==> src/rtl/alu_seq_pkg.sv <==
// alu_seq_pkg: shared types and constants for the alu_seq sequencer.
//   op_e    : command opcodes as encoded on cmdOp
//   state_e : sequencer FSM states
//   ctrl_t  : bundle of the registered ALU control strobes
package alu_seq_pkg;

  typedef enum logic [1:0] {
    OP_ADD = 2'd0,
    OP_SUB = 2'd1,
    OP_SHR = 2'd2,
    OP_MUL = 2'd3
  } op_e;

  typedef enum logic [2:0] {
    S_IDLE,
    S_EXEC,
    S_MUL_ADD,
    S_MUL_SHIFT,
    S_DONE
  } state_e;

  localparam int unsigned MUL_STEPS      = 8;
  localparam logic [3:0]  MUL_COUNT_INIT = 4'(MUL_STEPS);

  // ALU control lines; bar_* are active-low bus enables.
  typedef struct packed {
    logic bar_e;
    logic bar_s;
    logic trig_c;
    logic trig_s;
    logic sub;
  } ctrl_t;

  localparam ctrl_t CTRL_IDLE = '{bar_e: 1'b1, bar_s: 1'b1, trig_c: 1'b0,
                                  trig_s: 1'b0, sub: 1'b0};

endpackage

==> src/rtl/alu_seq.sv <==
// alu_seq: command sequencer driving an external 8-bit ALU.
// Executes ADD / SUB / SHR in one ALU cycle and an 8x8 unsigned MUL as
// eight shift-add iterations (P:Q shift register, M held in breg).
//
// Ports:
//   clk, reset                  clock, synchronous active-high reset
//   cmdValid/cmdReady           command handshake; cmdReady = idle
//   cmdOp, cmdA, cmdB           opcode and operands (MUL: A x B)
//   rspValid/rspReady           response handshake
//   rspHi, rspLo, rspCarry      result and carry / no-borrow / shifted-out bit
//   areg, breg                  ALU operand registers
//   doSubtract                  ALU subtract select
//   assertBarE, assertBarS      active-low ALU sum / shift bus enables
//   triggerC, triggerS          ALU carry / shift flag capture strobes
//   dbus, flagCarry             ALU result bus and carry flag
//
// Build option: define ALU_SEQ_MUL_SKIP_EN to skip the add cycle of MUL
// iterations whose multiplier bit is 0 (latency 8 + popcount(cmdB)).
module alu_seq
  import alu_seq_pkg::*;
(
  input  logic       clk,
  input  logic       reset,
  input  logic       cmdValid,
  output logic       cmdReady,
  input  logic [1:0] cmdOp,
  input  logic [7:0] cmdA,
  input  logic [7:0] cmdB,
  output logic       rspValid,
  input  logic       rspReady,
  output logic [7:0] rspHi,
  output logic [7:0] rspLo,
  output logic       rspCarry,
  output logic [7:0] areg,
  output logic [7:0] breg,
  output logic       doSubtract,
  output logic       assertBarE,
  output logic       assertBarS,
  output logic       triggerC,
  output logic       triggerS,
  input  logic [7:0] dbus,
  input  logic       flagCarry
);

  state_e     r_state, w_state_nxt, w_mul_step;
  op_e        r_op, w_cmd_op;
  ctrl_t      r_ctrl, w_ctrl_nxt;
  logic [7:0] r_areg, r_breg, r_q, r_pn, r_rsp_hi, r_rsp_lo;
  logic       r_c, r_rsp_carry;
  logic [3:0] r_count, w_count_dec;
  logic [7:0] w_pn_eff, w_p_shift, w_q_shift;
  logic       w_c_eff, w_last_step, w_q_lsb_nxt;

  assign w_cmd_op = op_e'(cmdOp);

  // A skipped or non-adding iteration shifts P itself with C=0; only an
  // iteration whose multiplier bit is 1 uses the captured ALU sum.
  assign w_pn_eff    = r_q[0] ? r_pn : r_areg;
  assign w_c_eff     = r_q[0] & r_c;
  assign w_p_shift   = {w_c_eff, w_pn_eff[7:1]};
  assign w_q_shift   = {w_pn_eff[0], r_q[7:1]};
  assign w_count_dec = r_count - 4'd1;
  assign w_last_step = (w_count_dec == 4'd0);

  // Multiplier bit that will sit in Q[0] during the next MUL state.
  assign w_q_lsb_nxt = (r_state == S_IDLE) ? cmdB[0] : r_q[1];

`ifdef ALU_SEQ_MUL_SKIP_EN
  assign w_mul_step = w_q_lsb_nxt ? S_MUL_ADD : S_MUL_SHIFT;
`else
  assign w_mul_step = S_MUL_ADD;
`endif

  // State register and registered controls.
  always_ff @(posedge clk) begin
    // NOTE: sequential state is written only with non-blocking assignments.
    if (reset) begin
      r_state <= S_IDLE;
      r_ctrl  <= CTRL_IDLE;
    end else begin
      r_state <= w_state_nxt;
      r_ctrl  <= w_ctrl_nxt;
    end
  end

  // Next-state logic.
  always_comb begin
    // NOTE: every comb output gets a default first so no path infers a latch.
    w_state_nxt = r_state;
    unique case (r_state)
      S_IDLE:      if (cmdValid) w_state_nxt = (w_cmd_op == OP_MUL) ? w_mul_step : S_EXEC;
      S_EXEC:      w_state_nxt = S_DONE;
      S_MUL_ADD:   w_state_nxt = S_MUL_SHIFT;
      S_MUL_SHIFT: w_state_nxt = w_last_step ? S_DONE : w_mul_step;
      S_DONE:      if (rspReady) w_state_nxt = S_IDLE;
      default:     w_state_nxt = S_IDLE;
    endcase
  end

  // Control values for the state being entered, so they are registered and
  // stable for that whole state. EXEC is only ever entered from IDLE.
  always_comb begin
    w_ctrl_nxt = CTRL_IDLE;
    unique case (w_state_nxt)
      S_EXEC: begin
        unique case (w_cmd_op)
          OP_ADD: begin w_ctrl_nxt.bar_e = 1'b0; w_ctrl_nxt.trig_c = 1'b1; end
          OP_SUB: begin
            w_ctrl_nxt.bar_e  = 1'b0;
            w_ctrl_nxt.trig_c = 1'b1;
            w_ctrl_nxt.sub    = 1'b1;
          end
          OP_SHR: begin w_ctrl_nxt.bar_s = 1'b0; w_ctrl_nxt.trig_s = 1'b1; end
          default: w_ctrl_nxt = CTRL_IDLE;
        endcase
      end
      S_MUL_ADD: begin
        if (w_q_lsb_nxt) begin
          w_ctrl_nxt.bar_e  = 1'b0;
          w_ctrl_nxt.trig_c = 1'b1;
        end
      end
      default: w_ctrl_nxt = CTRL_IDLE;
    endcase
  end

  // Datapath: operands, P/Q/C/count, response registers.
  always_ff @(posedge clk) begin
    if (reset) begin
      r_op        <= OP_ADD;
      r_areg      <= '0;
      r_breg      <= '0;
      r_q         <= '0;
      r_pn        <= '0;
      r_c         <= 1'b0;
      r_count     <= '0;
      r_rsp_hi    <= '0;
      r_rsp_lo    <= '0;
      r_rsp_carry <= 1'b0;
    end else begin
      unique case (r_state)
        S_IDLE: begin
          if (cmdValid) begin
            r_op <= w_cmd_op;
            if (w_cmd_op == OP_MUL) begin
              r_areg  <= '0;
              r_breg  <= cmdA;
              r_q     <= cmdB;
              r_count <= MUL_COUNT_INIT;
            end else begin
              r_areg <= cmdA;
              r_breg <= cmdB;
            end
          end
        end
        S_EXEC: begin
          r_rsp_lo    <= dbus;
          r_rsp_hi    <= '0;
          r_rsp_carry <= (r_op == OP_SHR) ? r_areg[0] : flagCarry;
        end
        S_MUL_ADD: begin
          if (r_q[0]) begin
            r_pn <= dbus;
            r_c  <= flagCarry;
          end
        end
        S_MUL_SHIFT: begin
          r_areg  <= w_p_shift;
          r_q     <= w_q_shift;
          r_count <= w_count_dec;
          if (w_last_step) begin
            r_rsp_hi    <= w_p_shift;
            r_rsp_lo    <= w_q_shift;
            r_rsp_carry <= 1'b0;
          end
        end
        default: ;
      endcase
    end
  end

  assign cmdReady   = (r_state == S_IDLE);
  assign rspValid   = (r_state == S_DONE);
  assign rspHi      = r_rsp_hi;
  assign rspLo      = r_rsp_lo;
  assign rspCarry   = r_rsp_carry;
  assign areg       = r_areg;
  assign breg       = r_breg;
  assign doSubtract = r_ctrl.sub;
  assign assertBarE = r_ctrl.bar_e;
  assign assertBarS = r_ctrl.bar_s;
  assign triggerC   = r_ctrl.trig_c;
  assign triggerS   = r_ctrl.trig_s;

endmodule
==> config.mk <==
export PLATFORM = ihp-sg13g2
export DESIGN_NAME = alu_seq
export DESIGN_NICKNAME = d
export VERILOG_FILES = /design/src/rtl/alu_seq_pkg.sv /design/src/rtl/alu_seq.sv
export SDC_FILE = /design/constraint.sdc
export NUM_CORES = 1
export LEC_CHECK = 0
export ABC_AREA = 1
export BUFFER_PORTS_ARGS = -buffer_cell sg13g2_buf_4
export CAP_MARGIN = 25
export CORE_MARGIN = 20
export CORE_UTILIZATION = 50
export CTS_CLUSTER_DIAMETER = 150
export DETAILED_ROUTE_END_ITERATION = 10
export PLACE_DENSITY = 0.78
export SETUP_SLACK_MARGIN = 0.2
export SYNTH_ARGS = -nofsm -noshare
export SYNTH_HDL_FRONTEND = slang
export SYNTH_SLANG_ARGS = --single-unit
==> constraint.sdc <==
create_clock -name clk -period 1.1 [get_ports clk]
set_input_delay 0.055 -clock clk [delete_from_list [all_inputs] [get_ports clk]]
set_output_delay 0.055 -clock clk [all_outputs]
set_load 0.1 [all_outputs]
==> results of run 1 <==
## routing by layer
metal   routed length (um)  global-route usage  vias to the layer above
Metal5                  19                   0                        -
Metal1                   -                   -                     1708
Metal3                6610               0.138                      250
Metal2                8800               0.263                     1701
Metal4                1500             0.00408                        4
## cells in the mapped netlist
cell type  count
a21oi_1       72
a21o_1         4
nor2_2         5
xnor2_1        2
nand2_1       62
a21oi_2        2
nor3_2         1
o21ai_1       39
inv_1         28
inv_2          1
nor2_1        20
and2_1         7
nor2b_2        1
dfrbpq_1      64
tiehi          1
nand3_1        9
nand2b_1       2
buf_4          3
nand2_2        5
nor2b_1        8
a22oi_1        8
nor3_1         6
buf_1         14
buf_2          2
## repair_timing
| action | 4_1_cts | 5_1_grt |
|---|---|---|
| gates resized for setup | 58 | 56 |
| setup buffers | 22 | 12 |
| hold endpoints to repair | 38 | 0 |
| setup endpoints to repair | 60 | 65 |
| hold buffers | 29 | 0 |
| pin swaps | 18 | 23 |
## flip-flops by register name, summed over array words and instances, names as in the netlist
| name | count |
|---|---|
| r_c | 1 |
| r_q | 8 |
| triggerS | 1 |
| assertBarS | 1 |
| rspHi | 8 |
| doSubtract | 1 |
| breg | 8 |
| r_pn | 8 |
| r_state | 3 |
| areg | 8 |
| assertBarE | 1 |
| triggerC | 1 |
| r_op | 2 |
| r_count | 4 |
| rspLo | 8 |
| rspCarry | 1 |
## how the worst max path moves through the flow
stage               slack, ps             startpoint  depth (start not counted)                   end
detailed placement         20  r_state[2]$_SDFF_PP0_                          9   r_q[0]$_SDFFE_PP0P_
finish                     20  r_state[2]$_SDFF_PP0_                         11  areg[2]$_SDFFE_PP0P_
global route              -20  r_state[2]$_SDFF_PP0_                          9   r_q[0]$_SDFFE_PP0P_
CTS                       110  r_state[2]$_SDFF_PP0_                          3              cmdReady
floorplan                -460  r_state[0]$_SDFF_PP0_                          8   triggerC$_SDFF_PP0_
global placement           20  r_state[2]$_SDFF_PP0_                          9   r_q[0]$_SDFFE_PP0P_
## cell type report
type	instances	area [um2]
sequential	64	3160
timing repair buffer	174	2540
multi-input combinational	253	2540
fill	325	1420
clock buffer	32	501
tie	64	464
inverter	29	209
## report_power, final
part           internal [mW]  switching [mW]
clock                   1.25           0.737
combinational          0.544           0.874
sequential              3.35          0.0750
## critical path, stage by stage (launching register included)
cell,delay (ps)
dfrbpq_2,220
inv_4,30
nand2_2,60
nor2b_2,70
buf_8,100
nor2_2,50
buf_2,90
buf_8,90
buf_8,80
a21oi_2,60
a21oi_2,40
nor2_2,60
## through the flow
stage | std cells | util | hold WS [ps]
floorplan | 429 | - | 163
global placement | 521 | 0.694 | 197
detailed placement | 521 | 0.694 | 203
CTS | 604 | 0.830 | 51.6
global route | 616 | 0.869 | 93.2
finish | 616 | 0.869 | 98.1
## cell families after synthesis
family | count (synthesis) | synth area share
flops | 64 | 0.551
compound gates | 125 | 0.206
xor+xnor | 2 | 0.00510
simple gates | 126 | 0.180
other cells | 1 | 0.00128
buf+inv | 48 | 0.0567
==> impl_metrics.tcl, run 1 <==
set metrics [dict create \
    place_ws_ps 19.2 \
    n_tap_cell 0 \
    synth_cell_types 24 \
    final_cell_mix "73 x buf_4, 64 x tiehi, 51 x dfrbpq_1, 50 x buf_1, 47 x a21oi_1" \
    drt_first_pass_iters 5 \
    start_util 0.526 \
    port_buffers 70 \
    num_rows 27 \
    drv_fanout 1 \
    report.final.slew_viol_count 0 \
    worst_slack_ps 21.1 \
    leakagePower_nw 193 \
    worst_slew_pin_slew_ps 258 \
    critical_path_class "reg -> reg" \
    fin_area_um2 9410 \
    synth_cells 366 \
    start_kind "register" \
    vias 3663 \
    ant_nets 0 \
    fp.dieW_um 147 \
    crit_arrival_ps 1290 \
    setup.worst_path.end_class "register" \
    crit_fanout 6 \
    power_mw 6.83 \
    coreArea_um2 10800 \
    synthesis.area_um2 5690 \
    post-route-period-util 0.981 \
    insertion_delay_ps 330 \
    synth.largest_area_cell "dfrbpq_1" \
    r2r_start "r_state[2]$_SDFF_PP0_" \
    postPlaceCellArea_um2 7510 \
    powerDensity_nw_per_um2 726 \
    final_common_cell "buf_4" \
    hold_violations 0 \
    grt_overflow 0 \
    tns_ps 0 \
    cts.clk_slew.worst_paths_ps 30 \
    holdPathStages 5 \
    avgSynthCellArea_um2 15.6 \
    regToRegEndpoint "areg[2]$_SDFFE_PP0P_" \
    hp-start "cmdValid" \
    yosysTopAreaCellShare 0.551 \
    reg2regPathDepth 11 \
    yosys_warnings 1 \
    routedWlPerCell_um 27.5 \
    dieArea_um2 21500 \
    place_congestion 0.513 \
    synthTopCellsByArea "dfrbpq_1 55%, a21oi_1 11%, nand2_1 7.9%" \
    grt_pass1_vias 3348 \
    cts_tree "built" \
    rsz0062_at_grt "true" \
    dieHeight_um 147 \
    grt_pass1_wl_um 23000 \
    remaining_drc_errors 0 \
    clock-sinks 64 \
    maxCapViolCount 0 \
    nNetsFinal 634 \
    ff2ff_setup_slack_ps 20 \
    vdd_drop_max_mv 26.4 \
    hpwl_um 10500 \
    relSlewSlack 0.897 \
    grt.total_usage 0.0970 \
    clock_path_buffers 2 \
    drive_above_1_share 0.375 \
    grt_max_degree 17 \
    skew_ps 3.77 \
    min_to "r_state[0]$_SDFF_PP0_" \
    diodes 0 \
    htree_levels 4 \
    area_growth_pct 65.3 \
    setup_viol 0 \
    status "complete, but fails checks" \
    drtIter0Drc 289 \
    required_ps 1310 \
    min_period_ps 1080 \
    viasPerCell 5.95 \
    cts_buffers 17 \
    antenna_found_initial 0 \
    synth-seq-cells 64 \
    fmax_mhz 927 \
    drt-total-wl_um 16900 \
    violations "fanout limit" \
    ioPinCount 71 \
    min_path_type "in -> reg" \
    cts_root_buf "buf_4" \
    yosysSeqAreaShare 0.551 \
]
Note: power is estimated with default switching activity, not from simulation.
==> run 2, diff against run 1 <==
--- a/config.mk
+++ b/config.mk
@@ -8,6 +8,7 @@
 export ABC_AREA = 1
 export BUFFER_PORTS_ARGS = -buffer_cell sg13g2_buf_4
 export CAP_MARGIN = 25
+export CORE_ASPECT_RATIO = 2
 export CORE_MARGIN = 20
 export CORE_UTILIZATION = 50
 export CTS_CLUSTER_DIAMETER = 150
==> impl_metrics.tcl, run 2 (synthesis gave the netlist of run 1 again) <==
set metrics [dict create \
    insertion_delay_ps 300 \
    hold_violations 0 \
    grt.total_usage 0.113 \
    metal2_length_um 10900 \
    grt_overflow 0 \
    hpwl_um 10600 \
    post-route-period-util 1.04 \
    dr.max_layer_used "Metal5" \
    start_kind "register" \
    final_common_cell "buf_4" \
    n_fill_cell 230 \
    crit_chain "nor2_2 > nand2_2 > a21oi_2 > buf_8 > buf_16 > o21ai_1 > a21oi_1" \
    clock-sinks 64 \
    setup_viol 2 \
    antenna_found_initial 0 \
    dieHeight_um 191 \
    vdd_drop_max_mv 9.35 \
    leakagePower_nw 190 \
    relSlewSlack 0.907 \
    remaining_drc_errors 0 \
    skew_ps 7.87 \
    coreArea_um2 11000 \
    drt-total-wl_um 21800 \
    powerDensity_nw_per_um2 814 \
    htree_levels 4 \
    grt_max_degree 17 \
    setup.worst_path.end_class "register" \
    cts.clk_slew.worst_paths_ps 30 \
    crit_fanout 8 \
    status "complete, but fails checks" \
    grt_pass1_wl_um 26800 \
    area_growth_pct 79.1 \
    dieArea_um2 22000 \
    ioPinCount 71 \
    maxCapViolCount 0 \
    drv_fanout 1 \
    cp_slowest_cell "dfrbpq_2" \
    port_buffers 70 \
    drt_first_pass_iters 5 \
    place_congestion 0.528 \
    clock_path_buffers 2 \
    final_cell_mix "68 x buf_4, 64 x tiehi, 59 x buf_1, 50 x dfrbpq_1, 43 x a21oi_2" \
    start_util 0.516 \
    critPathMaxStageDelay_ps 210 \
    drtIter0Drc 499 \
    ant_nets 0 \
    rsz0062_at_grt "true" \
    min_path_type "in -> reg" \
    required_ps 1250 \
    n_tap_cell 0 \
    cts_root_buf "buf_8" \
    nNetsFinal 647 \
    vias 4148 \
    drive_above_1_share 0.422 \
    diodes 0 \
    metal3_length_um 7300 \
    worst-path-buf-inv 2 \
    fp.dieW_um 115 \
    min_period_ps 1140 \
    cpLargestDelayFamily "compound AO/OA/AOI/OAI gates" \
    routedWlPerCell_um 34.7 \
    crit_arrival_ps 1290 \
    worst_slew_pin_slew_ps 234 \
    violations "fanout limit, setup timing" \
    dp.cells 523 \
    grt_pass1_vias 3648 \
    cts_tree "built" \
    report.final.slew_viol_count 0 \
    fmax_mhz 874 \
    worst_slack_ps -44.0 \
    viasPerCell 6.61 \
    critical_path_class "reg -> reg" \
    wl_metal4_um 3480 \
    place_ws_ps -5.69 \
    num_rows 39 \
    stdcell_count 628 \
    cts_buffers 17 \
]
run 2: cell types whose count changed in the layout (fill, tap and decap cells not counted), sizes merged:
cell	change
buf	+14
dlygate4sd3	-2
run 2: worst register-to-register path, stage delays in order, from the launching register on:
cell and delay, ps:
dfrbpq_2 210, nor2_2 110, nand2_2 90, a21oi_2 140, buf_8 140, buf_16 90, o21ai_1 90, a21oi_1 130
run 2: per-stage QoR:
| step | utilization | total power, mW | TNS (ps) | hold slack [ps] | area (um2) |
|---|---|---|---|---|---|
| 5_1_grt | 0.923 | 8.48 | -470 | 23.2 | 10200 |
| 4_1_cts | 0.873 | 7.96 | 0 | 5.30 | 9630 |
| 6_report | 0.923 | 8.30 | -54.4 | 13.2 | 10200 |
| 3_5_place_dp | 0.680 | 4.52 | -12.6 | 224 | 7500 |
| 3_3_place_gp | 0.680 | 4.51 | -0.817 | 222 | 7500 |
| 2_1_floorplan | - | 4.17 | -9120 | 163 | 6370 |
run 2: where the power goes:
group | total [mW] | internal (mW) | switching [mW]
clock | 3.25 | 2.32 | 0.936
combinational | 1.60 | 0.632 | 0.971
sequential | 3.44 | 3.35 | 0.0870
total | 8.30 | 6.30 | 1.99
run 2: layer usage:
layer | up-vias | GRT usage
Metal1 | 1732 | -
Metal2 | 1945 | 0.332
Metal3 | 456 | 0.136
Metal4 | 15 | 0.0173
Metal5 | - | 0
run 2: path summary, 6_finish.rpt:
path	startpoint	end	slack [ps]	cells past startpoint
setup / recovery	r_count[1]$_SDFFE_PP0P_	rspHi[5]$_SDFFE_PP0P_	-40	7
hold / removal	cmdB[3]	breg[3]$_SDFFE_PP0P_	10	3
setup reg to reg	r_count[1]$_SDFFE_PP0P_	rspHi[5]$_SDFFE_PP0P_	-40	7
hold reg to reg	rspHi[7]$_SDFFE_PP0P_	rspHi[7]$_SDFFE_PP0P_	290	2
run 2: layout make-up:
type,instances,area (um2),area share
multi-input cells,253,2670,0.262
clock buffers,31,851,0.0835
inverters,29,205,0.0201
tie cells,64,464,0.0456
flip-flops and latches,64,3160,0.310
repair buffers,187,2840,0.279
run 2: repair_timing:
| action | 4_1_cts | 5_1_grt |
|---|---|---|
| resized for setup | 95 | 70 |
| gates cloned | 0 | 0 |
| setup buffers | 32 | 15 |
| hold endpoints to repair | 33 | 0 |
| setup endpoints to repair | 60 | 65 |
| pin swaps | 33 | 44 |
| hold buffers | 27 | 0 |
==> run 3, diff against run 2 <==
--- a/config.mk
+++ b/config.mk
@@ -9,12 +9,12 @@
 export BUFFER_PORTS_ARGS = -buffer_cell sg13g2_buf_4
 export CAP_MARGIN = 25
 export CORE_ASPECT_RATIO = 2
-export CORE_MARGIN = 20
 export CORE_UTILIZATION = 50
 export CTS_CLUSTER_DIAMETER = 150
 export DETAILED_ROUTE_END_ITERATION = 10
 export PLACE_DENSITY = 0.78
 export SETUP_SLACK_MARGIN = 0.2
+export SLEW_MARGIN = 10
 export SYNTH_ARGS = -nofsm -noshare
 export SYNTH_HDL_FRONTEND = slang
 export SYNTH_SLANG_ARGS = --single-unit
==> impl_metrics.tcl, run 3 (synthesis gave the netlist of run 1 again) <==
set metrics [dict create \
    fp.dieW_um 110 \
    grt_max_degree 17 \
    cts_tree "built" \
    ioPinCount 71 \
    min_period_ps 1100 \
    crit_top_cell "a21oi_1" \
    grt_pass1_wl_um 24000 \
    status "complete, but fails checks" \
    fin_area_um2 9790 \
    report.final.slew_viol_count 0 \
    grt_pass1_vias 3321 \
    required_ps 1240 \
    drt-total-wl_um 17600 \
    start_kind "register" \
    grt.total_usage 0.111 \
    n_tap_cell 0 \
    crit_chain "inv_2 > nand2_2 > nor2b_2 > buf_8 > inv_8 > buf_16 > nand3_1 > a21oi_1 > a21oi_1 > nor2_1" \
    worst_slack_ps -3.04 \
    switching_share 0.231 \
    relSlewSlack 0.916 \
    diodes 0 \
    dp.cells 526 \
    cts.clk_slew.worst_paths_ps 30 \
    drtIter0Drc 391 \
    clock_path_buffers 2 \
    drt_first_pass_iters 4 \
    dieArea_um2 20500 \
    antenna_found_initial 0 \
    dieHeight_um 186 \
    cp_slowest_cell "dfrbpq_2" \
    critical_path_class "reg -> reg" \
    powerDensity_nw_per_um2 827 \
    cts_buffers 17 \
    crit_arrival_ps 1250 \
    drv_fanout 1 \
    vdd_drop_max_mv 8.32 \
    grt_overflow 0 \
    ant_nets 0 \
    p_int_mw 6.23 \
    vias 3648 \
    rsz0062_at_grt "true" \
    drive_above_1_share 0.375 \
    hold_violations 0 \
    fmax_mhz 907 \
    crit_fanout 8 \
    cpLargestDelayFamily "simple AND/OR/NAND/NOR gates" \
    final_common_cell "buf_4" \
    setup.worst_path.end_class "register" \
    num_rows 39 \
    start_util 0.516 \
    hpwl_um 10500 \
    power_frac_comb 0.177 \
    cts_root_buf "buf_8" \
    worst_slew_pin_slew_ps 212 \
    power_frac_seq 0.423 \
    min_path_type "in -> reg" \
    final_cell_mix "70 x buf_4, 64 x tiehi, 51 x dfrbpq_1, 49 x a21oi_1, 48 x buf_1" \
    area_growth_pct 72.0 \
    coreArea_um2 11000 \
    maxCapViolCount 0 \
    final_util 0.887 \
    insertion_delay_ps 290 \
    remaining_drc_errors 0 \
    viasPerCell 5.95 \
    p_clk_frac 0.400 \
    leakagePower_nw 198 \
    critPathMaxStageDelay_ps 210 \
    stdcell_count 613 \
    place_congestion 0.514 \
    clock-sinks 64 \
    nNetsFinal 631 \
    violations "fanout limit, setup timing" \
    skew_ps 5.26 \
    routedWlPerCell_um 28.6 \
    worst-path-buf-inv 4 \
    setup_viol 1 \
    htree_levels 4 \
    post-route-period-util 1.00 \
    power.net_switching_mw 1.87 \
    port_buffers 70 \
    postPlaceCellArea_um2 7540 \
]
## run 3: path summary, 6_finish.rpt
kind              cells after the start                   from  slack (ps)                    end
setup / recovery                     10  r_state[2]$_SDFF_PP0_          -3   areg[2]$_SDFFE_PP0P_
setup reg to reg                     10  r_state[2]$_SDFF_PP0_          -3   areg[2]$_SDFFE_PP0P_
hold reg to reg                       2  rspHi[6]$_SDFFE_PP0P_         300  rspHi[6]$_SDFFE_PP0P_
hold / removal                        3                cmdA[7]          20   breg[7]$_SDFFE_PP0P_
## run 3: stage by stage
step	total power [mW]	setup TNS (ps)	setup WS, ps	hold slack, ps
final	8.10	-3.04	-3.04	19.3
after global routing	8.31	-268	-72.2	-2.88
after CTS	7.97	0	95.8	2.79
after detailed placement	4.53	0	24.8	211
after global placement	4.52	0	53.8	210
after floorplan	4.17	-9120	-462	163
## run 3: power by group through the flow
stage / registers (mW) / logic [mW] / clock network (mW)
after global routing: 3.44 / 1.50 / 3.38
after global placement: 3.44 / 1.08 / 0
after detailed placement: 3.45 / 1.09 / 0
after CTS: 3.42 / 1.31 / 3.23
final: 3.43 / 1.43 / 3.24
after floorplan: 3.81 / 0.367 / 0
## run 3: cell type report
type	count	area, um2
Fill cell	296	1250
Multi-Input combinational cell	253	2520
Inverter	29	198
Clock buffer	32	858
Sequential cell	64	3160
Timing Repair Buffer	171	2590
Tie cell	64	464
## run 3: worst register-to-register path, stage delays in order, from the launching register on
cell and delay (ps):
dfrbpq_2 210, inv_2 50, nand2_2 40, nor2b_2 40, buf_8 90, inv_8 50
buf_16 80, nand3_1 100, a21oi_1 100, a21oi_1 60, nor2_1 130
## run 3: repair_timing
item,CTS,global route
setup buffers,21,7
pin swaps,24,31
endpoints found under the setup margin,59,63
hold endpoints to repair,30,1
hold buffers,26,1
gates resized for setup,73,43
## run 3: layer usage
layer   vias up  track usage  wire length, um
Metal2     1679        0.341             9580
Metal5        -            0               17
Metal3      271        0.123             5780
Metal1     1696            -                -
Metal4        2       0.0143             2180
